<file path="src/rtl/mult_pkg.sv">
// Shared types and constants for the sequential shift-add multiplier.
package mult_pkg;

    localparam int unsigned DefaultWidth = 8;

    typedef enum logic [1:0] {
        StIdle = 2'd0,
        StCalc = 2'd1,
        StDone = 2'd2
    } state_e;

    // Counter must hold 0..WIDTH-1 plus headroom so it never wraps mid-operation.
    function automatic int unsigned cnt_width(input int unsigned w);
        return $clog2(w) + 1;
    endfunction

endpackage

</file>
<file path="src/rtl/ripple_carry_adder.sv">
// WIDTH-bit ripple-carry adder built from a chain of full-adder cells.
module ripple_carry_adder #(
    parameter int unsigned WIDTH = 8
) (
    input  logic [WIDTH-1:0] a,
    input  logic [WIDTH-1:0] b,
    input  logic             c_in,
    output logic [WIDTH-1:0] sum,
    output logic             c_out
);

    logic [WIDTH:0] carry;

    assign carry[0] = c_in;

    for (genvar i = 0; i < WIDTH; i++) begin : g_fa
        assign sum[i]       = a[i] ^ b[i] ^ carry[i];
        assign carry[i + 1] = (a[i] & b[i]) | (carry[i] & (a[i] ^ b[i]));
    end

    assign c_out = carry[WIDTH];

endmodule

</file>
<file path="src/rtl/seq_shift_add_multiplier.sv">
// Unsigned shift-add multiplier: one multiplier bit per clock, start/done handshake.
module seq_shift_add_multiplier
    import mult_pkg::*;
#(
    parameter int unsigned WIDTH = DefaultWidth
) (
    input  logic               clk,
    input  logic               rst,
    input  logic               start,
    input  logic [WIDTH-1:0]   a,
    input  logic [WIDTH-1:0]   b,
    output logic               busy,
    output logic               done,
    output logic [2*WIDTH-1:0] product
);

    localparam int unsigned CW = cnt_width(WIDTH);

    state_e               state_q, state_d;
    logic [WIDTH-1:0]     mcand_q, mcand_d;
    logic [WIDTH-1:0]     acc_hi_q, acc_hi_d;
    logic [WIDTH-1:0]     acc_lo_q, acc_lo_d;
    logic [CW-1:0]        count_q, count_d;
    logic [2*WIDTH-1:0]   product_q, product_d;

    logic [WIDTH-1:0]     add_sum;
    logic                 add_c_out;
    logic [WIDTH-1:0]     step_s;
    logic                 step_c;
    logic [2*WIDTH-1:0]   shifted;

    ripple_carry_adder #(
        .WIDTH(WIDTH)
    ) u_adder (
        .a    (acc_hi_q),
        .b    (mcand_q),
        .c_in (1'b0),
        .sum  (add_sum),
        .c_out(add_c_out)
    );

    // {c,s,acc_lo} >> 1: the carry becomes the new MSB, acc_lo[0] is consumed.
    always_comb begin
        step_s  = acc_lo_q[0] ? add_sum : acc_hi_q;
        step_c  = acc_lo_q[0] & add_c_out;
        shifted = {step_c, step_s, acc_lo_q[WIDTH-1:1]};
    end

    always_comb begin
        state_d   = state_q;
        mcand_d   = mcand_q;
        acc_hi_d  = acc_hi_q;
        acc_lo_d  = acc_lo_q;
        count_d   = count_q;
        product_d = product_q;
        unique case (state_q)
            StIdle: begin
                if (start) begin
                    mcand_d  = a;
                    acc_hi_d = '0;
                    acc_lo_d = b;
                    count_d  = '0;
                    state_d  = StCalc;
                end
            end
            StCalc: begin
                acc_hi_d = shifted[2*WIDTH-1:WIDTH];
                acc_lo_d = shifted[WIDTH-1:0];
                count_d  = count_q + 1'b1;
                if (count_q == CW'(WIDTH - 1)) begin
                    product_d = shifted;
                    state_d   = StDone;
                end
            end
            StDone: begin
                state_d = StIdle;
            end
            default: begin
                state_d = StIdle;
            end
        endcase
    end

    always_ff @(posedge clk or posedge rst) begin
        if (rst) begin
            state_q   <= StIdle;
            mcand_q   <= '0;
            acc_hi_q  <= '0;
            acc_lo_q  <= '0;
            count_q   <= '0;
            product_q <= '0;
        end else begin
            state_q   <= state_d;
            mcand_q   <= mcand_d;
            acc_hi_q  <= acc_hi_d;
            acc_lo_q  <= acc_lo_d;
            count_q   <= count_d;
            product_q <= product_d;
        end
    end

    assign busy    = (state_q != StIdle);
    assign done    = (state_q == StDone);
    assign product = product_q;

endmodule
</file>
<file path="config.mk">
export PLATFORM = ihp-sg13g2
export DESIGN_NAME = seq_shift_add_multiplier
export DESIGN_NICKNAME = d
export VERILOG_FILES = /design/src/rtl/mult_pkg.sv /design/src/rtl/ripple_carry_adder.sv /design/src/rtl/seq_shift_add_multiplier.sv
export SDC_FILE = /design/constraint.sdc
export NUM_CORES = 1
export LEC_CHECK = 0
export BUFFER_PORTS_ARGS = -buffer_cell sg13g2_buf_2
export CORE_MARGIN = 35
export CORE_UTILIZATION = 57
export DETAILED_ROUTE_END_ITERATION = 16
export PLACE_DENSITY = 0.81
export SKIP_LAST_GASP = 1
export SYNTH_ARGS = -nofsm -noshare
export SYNTH_HDL_FRONTEND = slang
export SYNTH_HIERARCHICAL = 1
export SYNTH_SLANG_ARGS = --single-unit
</file>
<file path="constraint.sdc">
create_clock -name clk -period 1.8 [get_ports clk]
set_input_delay 0.18 -clock clk [delete_from_list [all_inputs] [get_ports clk]]
set_output_delay 0.18 -clock clk [all_outputs]
set_load 0.01 [all_outputs]
</file>
==> flow_summary.json, run 1 <==
{
  "status": "finished, final reports clean",
  "wl_mm": 7.888,
  "stdcell_count": 298,
  "routed_via_density": 6.158,
  "overflow": 0,
  "cts_resized": 0,
  "hold_viol_final": 0,
  "nWellTaps": 0,
  "rows": 22,
  "io_buffers": 36,
  "fmax_mhz": 669.4,
  "dieArea_mm2": 0.02523,
  "hold_slack_ps": 139.5,
  "first_pass_iters": 4,
  "place.gp.congestion": 0.4837,
  "endpoint_kind": "flop",
  "drv_cap": 0,
  "tightest_slew_ps": 296.9,
  "cts_setup_buffers": 0,
  "fill_cells": 354,
  "cts.sinks": 46,
  "die_x_um": 158.8,
  "antenna_left": 0,
  "antenna_found_initial": 0,
  "grtUsageTotal": 0.04225,
  "antennaDiodeCount": 0,
  "htreeDepth": 3,
  "worstHoldPathType": "input pin to flop",
  "max-vdd-ir-drop_uv": 6970,
  "yosys.area.top_type_share": 0.5010,
  "rsz0062_at_grt": "no",
  "dp_hpwl_mm": 6.213,
  "fin_setup_tns_ps": 0,
  "drive_gt1_frac": 0.2013,
  "postCtsHoldBufs": 0,
  "path_class": "flop to flop",
  "clock-root-buffer": "buf_4",
  "period_share": 0.8299,
  "period_minus_slack_ps": 1494,
  "cp.arrival_ps": 1610,
  "clockBufferDepth": 2,
  "yosysWarnings": 4,
  "die_h_um": 158.8,
  "cp_max_fo": 8,
  "powerDensity_mw_per_mm2": 821.0,
  "cp-start-kind": "flop",
  "yosys-top-cells-area": "dfrbpq_1, mux2_1, o21ai_1, xnor2_1, mux2_2",
  "placed_cells": 287,
  "setup_viol": 0,
  "dr_total_vias": 1835,
  "drt_iter0_markers": 101,
  "worst_clock_skew_ps": 5.638,
  "seq_area_frac_synth": 0.5010,
  "insertion_delay_ps": 230,
  "grt_max_degree": 9,
  "grt_pass1_vias": 1911,
  "synth_ff_type": "dfrbpq_1",
  "ys_types": 35,
  "ioPinCount": 37,
  "relSlewSlack": 0.8816,
  "critPathRequiredTime_ps": 1910,
  "synth-seq-cells": 46,
  "avgRoutedWirePerCell_um": 26.47,
  "grt_pass1_wl_mm": 12.33,
  "avgSynthCellArea_um2": 18.98,
  "core_mm2": 0.007345,
  "syn_to_final_growth_pct": 10.97,
  "final_util": 0.6796,
  "drc": 0,
  "nNetsFinal": 317,
  "leakagePower_nw": 175.0,
  "slew_violations": 0,
  "yosysTopAreaCell": "dfrbpq_1",
  "p_total_w": 0.004098,
  "cts_tree": "built",
  "cts.reportedPaths.clkPinSlew_ps": 50,
  "synth_area_mm2": 0.004498,
  "start_util": 0.6124,
  "cts_made_buffers": 9,
  "drv_fanout": 0,
  "synth_cells": 237
}
layout by cell type (no fill, tap or decap), types with 2 or more instances in the layout:
| master | synthesis | layout |
|---|---|---|
| mux2_1 | 28 | 28 |
| buf_1 | 6 | 24 |
| nor2b_1 | 10 | 10 |
| nor2_1 | 13 | 13 |
| a21oi_1 | 4 | 4 |
| buf_4 | 0 | 9 |
| nor3_1 | 10 | 10 |
| a22oi_1 | 9 | 9 |
| o21ai_1 | 26 | 26 |
| nand3_1 | 3 | 3 |
| or2_1 | 2 | 2 |
| xnor2_1 | 13 | 13 |
| mux2_2 | 8 | 8 |
| xor2_1 | 2 | 2 |
| tielo | 1 | 3 |
| and3_1 | 2 | 2 |
| a21o_1 | 8 | 8 |
| nand2b_1 | 2 | 2 |
| inv_1 | 8 | 10 |
| dfrbpq_1 | 46 | 46 |
| and2_1 | 10 | 10 |
| buf_2 | 3 | 36 |
| nand2_1 | 9 | 9 |
final timing paths:
path                             start          end  slack, ps  cells after the start
setup / recovery           acc_hi_q[3]  acc_hi_q[6]        310                      8
hold / removal                    a[6]   mcand_q[6]        140                      2
setup reg to reg           acc_hi_q[3]  acc_hi_q[6]        310                      8
hold reg to reg            acc_lo_q[2]  acc_lo_q[2]        310                      2
max in group asynchronous          rst  product[12]       1030                      4
min in group asynchronous          rst  product[15]        300                      2
area by class of cell:
class | count | area (µm²) | share of cell area
Sequential cell | 46 | 2253 | 0.4515
Clock buffer | 9 | 130.6 | 0.02617
Multi-Input combinational cell | 170 | 2030 | 0.4068
Tie cell | 3 | 21.77 | 0.004362
Clock inverter | 2 | 10.89 | 0.002181
Timing Repair Buffer | 60 | 500.8 | 0.1003
Inverter | 8 | 43.55 | 0.008724
worst max-delay path, cell delays in order (launching register included):
cell and delay, ps:
dfrbpq_1 260, nor2_1 90, or4_1 210, a22oi_1 250, o21ai_1 140, xnor2_1 110, mux2_1 130, and2_1 80
a21o_1 100
through the flow:
stage | area [µm²] | setup slack, ps
2_1_floorplan | 4512 | 474.8
5_1_grt | 4991 | 207.2
3_5_place_dp | 4850 | 321.1
3_3_place_gp | 4850 | 385.8
6_report | 4991 | 306.1
4_1_cts | 4991 | 310.8
metal layers:
| metal | wire [µm] | global-route usage | vias up |
|---|---|---|---|
| Metal5 | 4 | 0 | - |
| Metal4 | 95 | 0 | 2 |
| Metal3 | 3255 | 0.06390 | 25 |
| Metal2 | 4533 | 0.1099 | 823 |
| Metal1 | - | - | 985 |
state kept, by name, summed over array words and instances (netlist names):
| register | count |
|---|---|
| count_q | 4 |
| acc_lo_q | 8 |
| state_q | 2 |
| acc_hi_q | 8 |
| product | 16 |
| mcand_q | 8 |
logic make-up after synthesis:
group                     Yosys count  share of synthesized area
and+or+nand+nor                    70                     0.1432
muxes                              36                     0.1485
buffers and inverters              20                    0.04599
DFF                                46                     0.5010
AOI/OAI and AO/OA                  49                     0.1113
xor gates and xnor gates           15                    0.04841
other                               1                   0.001614
Yosys cell counts, drive strengths merged (2+ instances only):
master / number
a22oi: 9
and3: 2
xnor2: 13
mux2: 36
nand2b: 2
a21oi: 5
o21ai: 26
buf: 12
nor2b: 11
nor3: 11
or2: 3
nand3: 3
a21o: 8
and2: 10
inv: 8
xor2: 2
nand2: 10
dfrbpq: 46
nor2: 14
report_power, final:
group          internal (W)  switching (W)
combinational      0.000805       0.000657
sequential          0.00199       0.000245
clock              0.000187       0.000217
total               0.00298        0.00112
(Power assumes the default switching activity.)
==> inputs of run 2 (changes only) <==
==> constraint.sdc (replaced) <==
create_clock -name clk -period 1.4 [get_ports clk]
set_input_delay 0.14 -clock clk [delete_from_list [all_inputs] [get_ports clk]]
set_output_delay 0.14 -clock clk [all_outputs]
set_load 0.01 [all_outputs]
==> flow_summary.json, run 2 (synthesis gave the netlist of run 1 again) <==
{
  "setup_viol": 0,
  "tightest_slew_ps": 253.2,
  "antenna_found_initial": 0,
  "drv_fanout": 0,
  "rows": 22,
  "leakagePower_nw": 172.0,
  "cp.arrival_ps": 1490,
  "grt_pass1_vias": 1993,
  "syn_to_final_growth_pct": 12.55,
  "die_x_um": 158.8,
  "cp-startpoint": "mcand_q[2]",
  "antennaDiodeCount": 0,
  "cts_tree": "built",
  "nNetsFinal": 325,
  "mostFrequentLayoutCell": "dfrbpq_1",
  "ff2ff_path_depth": 9,
  "dp_hpwl_mm": 6.453,
  "wl_mm": 8.405,
  "fin_area_mm2": 0.005062,
  "cts_made_buffers": 9,
  "dp_slack_ps": 37.91,
  "hold_viol_final": 0,
  "ff2ff_setup_slack_ps": 40,
  "insertion_delay_ps": 230,
  "powerDensity_mw_per_mm2": 1061,
  "layout_common_cells": "dfrbpq_1, buf_2, mux2_1, o21ai_1, buf_1",
  "period_share": 0.9726,
  "endpoint_kind": "flop",
  "crit_end": "acc_hi_q[6]",
  "period_minus_slack_ps": 1362,
  "core_mm2": 0.007345,
  "nWellTaps": 0,
  "crit_buf_inv": 1,
  "slew_violations": 0,
  "grt_max_degree": 9,
  "cp.depth": 9,
  "r2r-start": "mcand_q[2]",
  "antenna_left": 0,
  "largest_reg_flops": 16,
  "drt_iter0_markers": 176,
  "avgRoutedWirePerCell_um": 27.47,
  "status": "finished, final reports clean",
  "crit_chain": "nor3_2, or4_1, a22oi_1, buf_2, o21ai_1, xnor2_1, mux2_1, and2_1, a21o_1",
  "r2r-end": "acc_hi_q[6]",
  "fin_setup_tns_ps": 0,
  "die_h_um": 158.8,
  "worstHoldPathType": "input pin to flop",
  "start_util": 0.6124,
  "first_pass_iters": 4,
  "overflow": 0,
  "slowest_stage": "dfrbpq_1",
  "place.gp.congestion": 0.4848,
  "critPathTopFamily": "simple AND/OR/NAND/NOR gates",
  "path_class": "flop to flop",
  "cpPeakStageDelay_ps": 230,
  "place_area_mm2": 0.004901,
  "critPathRequiredTime_ps": 1520,
  "grtUsageTotal": 0.04463,
  "max-vdd-ir-drop_uv": 5394,
  "dr_total_vias": 1926,
  "p_total_w": 0.005370,
  "relSlewSlack": 0.8990,
  "drc": 0,
  "routed_via_density": 6.294,
  "drive_gt1_frac": 0.2190,
  "postLayoutSetupSlackWorst_ps": 38.37,
  "grt_pass1_wl_mm": 12.93,
  "clock-root-buffer": "buf_4",
  "clockBufferDepth": 2,
  "dieArea_mm2": 0.02523,
  "fmax_mhz": 734.4,
  "ioPinCount": 37,
  "io_buffers": 36,
  "cts.reportedPaths.clkPinSlew_ps": 50,
  "cts.sinks": 46,
  "drv_cap": 0,
  "htreeDepth": 3,
  "cp_max_fo": 5,
  "worst_clock_skew_ps": 4.427,
  "cp-start-kind": "flop"
}
==> run 2: cell count changes in the layout (fill, tap and decap cells not counted), sizes merged <==
| cell | change |
|---|---|
| buf | +8 |
==> run 2: power by group <==
part / switching (W) / total [W] / internal [W]
combinational: 0.000906 / 0.00198 / 0.00108
clock: 0.000287 / 0.000527 / 0.000240
sequential: 0.000302 / 0.00286 / 0.00256
total: 0.00150 / 0.00537 / 0.00387
==> run 2: timing repair <==
action,4_1_cts,5_1_grt
gates resized for setup,0,2
hold buffers,0,0
setup buffers,0,2
setup endpoints to repair,0,5
==> run 2: worst min-delay path by stage <==
stage	start	to	slack, ps	cells past startpoint
floorplan	a[0]	mcand_q[0]	270	1
global placement	acc_lo_q[2]	acc_lo_q[2]	300	2
detailed placement	acc_lo_q[4]	acc_lo_q[4]	300	2
CTS	a[5]	mcand_q[5]	80	2
global route	a[1]	mcand_q[1]	60	2
finish	a[4]	mcand_q[4]	90	2
==> run 2: routing by layer <==
layer	up-vias	GRT usage	wire length, µm
Metal5	-	0	0
Metal4	0	0	220
Metal3	47	0.06661	3358
Metal2	879	0.1172	4826
Metal1	1000	-	-
==> run 2: area by class of cell <==
cell class	count	area [µm²]
clock inverters	2	10.89
clock buffers	9	130.6
inverters	8	43.55
flip-flops and latches	46	2255
multi-input cells	170	2030
fillers	353	2283
repair buffers	68	569.7
tie cells	3	21.77
==> run 2: through the flow <==
step,util,instances,hold slack (ps)
global route,0.6892,306,62.62
CTS,0.6865,304,83.69
detailed placement,0.6672,293,302.4
global placement,0.6672,293,301.3
floorplan,-,239,271.3
finish,0.6892,306,93.02
==> run 2: worst reg2reg max path, delay by kind of cell (launching register included) <==
kind,cells,stage delay (ps)
AO/OA/AOI/OAI,3,280
XOR/XNOR,1,100
buffers and inverters,1,130
flip-flops,1,230
multiplexers,1,130
AND/OR/NAND/NOR,3,380
==> inputs of run 3 (changes only) <==
--- a/config.mk
+++ b/config.mk
@@ -5,7 +5,7 @@
 export SDC_FILE = /design/constraint.sdc
 export NUM_CORES = 1
 export LEC_CHECK = 0
-export BUFFER_PORTS_ARGS = -buffer_cell sg13g2_buf_2
+export BUFFER_PORTS_ARGS = -buffer_cell sg13g2_buf_1
 export CORE_MARGIN = 35
 export CORE_UTILIZATION = 57
 export DETAILED_ROUTE_END_ITERATION = 16
==> flow_summary.json, run 3 (synthesis gave the netlist of run 1 again) <==
{
  "dp_slack_ps": -2.059,
  "cts.sinks": 46,
  "cp_max_fo": 5,
  "clock-root-buffer": "buf_4",
  "slowest_stage": "dfrbpq_2",
  "largest_reg_flops": 16,
  "hold_viol_final": 0,
  "period_share": 0.9502,
  "avgRoutedWirePerCell_um": 25.75,
  "cts_made_buffers": 9,
  "setup_viol": 0,
  "syn_to_final_growth_pct": 10.77,
  "ioPinCount": 37,
  "status": "finished, final reports clean",
  "routed_via_density": 6.155,
  "antenna_found_initial": 0,
  "start_util": 0.6124,
  "grt_pass1_vias": 1861,
  "antennaDiodeCount": 0,
  "place.gp.congestion": 0.4836,
  "overflow": 0,
  "p_total_w": 0.005280,
  "grtUsageTotal": 0.04172,
  "endpoint_kind": "flop",
  "antenna_left": 0,
  "first_pass_iters": 4,
  "io_buffers": 36,
  "drive_gt1_frac": 0.09211,
  "dp_hpwl_mm": 6.199,
  "worstHoldPathType": "input pin to flop",
  "crit_chain": "buf_2, a22oi_1, and3_1, a22oi_1, buf_2, buf_1, a221oi_1, a21oi_1, and2_1, mux2_2",
  "layout_common_cells": "buf_1, dfrbpq_1, mux2_1, o21ai_1",
  "grt_pass1_wl_mm": 12.18,
  "critPathRequiredTime_ps": 1510,
  "core_mm2": 0.007345,
  "fill_cells": 360,
  "cp.arrival_ps": 1440,
  "clockBufferDepth": 2,
  "slew_violations": 0,
  "tightest_slew_ps": 240.3,
  "fmax_mhz": 751.8,
  "drt_iter0_markers": 96,
  "crit_buf_inv": 3,
  "holdPathStages": 2,
  "nNetsFinal": 323,
  "die_h_um": 158.8,
  "nWellTaps": 0,
  "drv_cap": 0,
  "relSlewSlack": 0.9042,
  "period_minus_slack_ps": 1330,
  "mostFrequentLayoutCell": "buf_1",
  "postLayoutSetupSlackWorst_ps": 69.78,
  "cp-start-kind": "flop",
  "cpPeakStageDelay_ps": 200,
  "dieArea_mm2": 0.02523,
  "grt_max_degree": 9,
  "dr_total_vias": 1871,
  "cts_tree": "built",
  "max-vdd-ir-drop_uv": 5484,
  "powerDensity_mw_per_mm2": 1060,
  "cts.reportedPaths.clkPinSlew_ps": 50,
  "hold_slack_ps": 95.64,
  "die_x_um": 158.8,
  "final_util": 0.6784,
  "path_class": "flop to flop",
  "cp.depth": 10,
  "drv_fanout": 0,
  "drc": 0,
  "rows": 22,
  "critPathTopFamily": "compound AO/OA/AOI/OAI gates",
  "htreeDepth": 3,
  "ff2ff_setup_slack_ps": 70,
  "insertion_delay_ps": 230,
  "wl_mm": 7.827,
  "leakagePower_nw": 173.7,
  "ff2ff_path_depth": 10,
  "worst_clock_skew_ps": 4.945
}
==> run 3: cell types whose count changed in the layout (fill, tap and decap cells not counted) <==
cell,delta
buf_2,-40
buf_1,+38
nor3_2,+1
nor3_1,-1
==> run 3: worst reg2reg max path: cells and delay by family, from the launching register on <==
| family | cells | stage delay, ps |
|---|---|---|
| AOI/OAI and AO/OA | 4 | 360 |
| and+or+nand+nor | 2 | 240 |
| muxes | 1 | 130 |
| buffers and inverters | 3 | 290 |
| DFF | 1 | 200 |
==> run 3: final timing paths <==
check	from	end
setup reg to reg	mcand_q[3]	product[15]
min in group asynchronous	rst	product[15]
max in group asynchronous	rst	mcand_q[4]
setup / recovery	mcand_q[3]	product[15]
hold reg to reg	acc_lo_q[6]	acc_lo_q[6]
hold / removal	a[7]	mcand_q[7]
==> run 3: per-layer routing <==
layer   share of wire  wire (µm)  global-route usage
Metal5              0          0                   0
Metal3           0.42       3286             0.06566
Metal2           0.54       4249              0.1053
Metal4          0.037        291                   0
==> run 3: cell type report <==
| type | count | area, µm² | share of cell area |
|---|---|---|---|
| flip-flops and latches | 46 | 2255 | 0.4527 |
| clock buffers | 9 | 130.6 | 0.02622 |
| inverters | 8 | 43.55 | 0.008740 |
| multi-input cells | 170 | 2038 | 0.4090 |
| repair buffers | 66 | 482.6 | 0.09687 |
| tie cells | 3 | 21.77 | 0.004370 |
| clock inverters | 2 | 10.89 | 0.002185 |
==> run 3: what timing repair did <==
action	CTS	global route
pin swaps	2	1
hold buffers	0	0
hold endpoints to repair	0	0
endpoints found under the setup margin	1	6
resized for setup	0	3
setup buffers	0	2
==> run 3: power breakdown <==
group	internal (W)	switching, W	total [W]
Clock	0.000241	0.000282	0.000523
Combinational	0.00103	0.000881	0.00191
Sequential	0.00256	0.000288	0.00285
==> run 3: stage by stage <==
stage	setup TNS (ps)	area, µm²	cells
6_report	0	4982	304
5_1_grt	-5.359	4982	304
4_1_cts	0	4955	302
3_5_place_dp	-2.059	4814	291
3_3_place_gp	0	4814	291
2_1_floorplan	0	4512	239
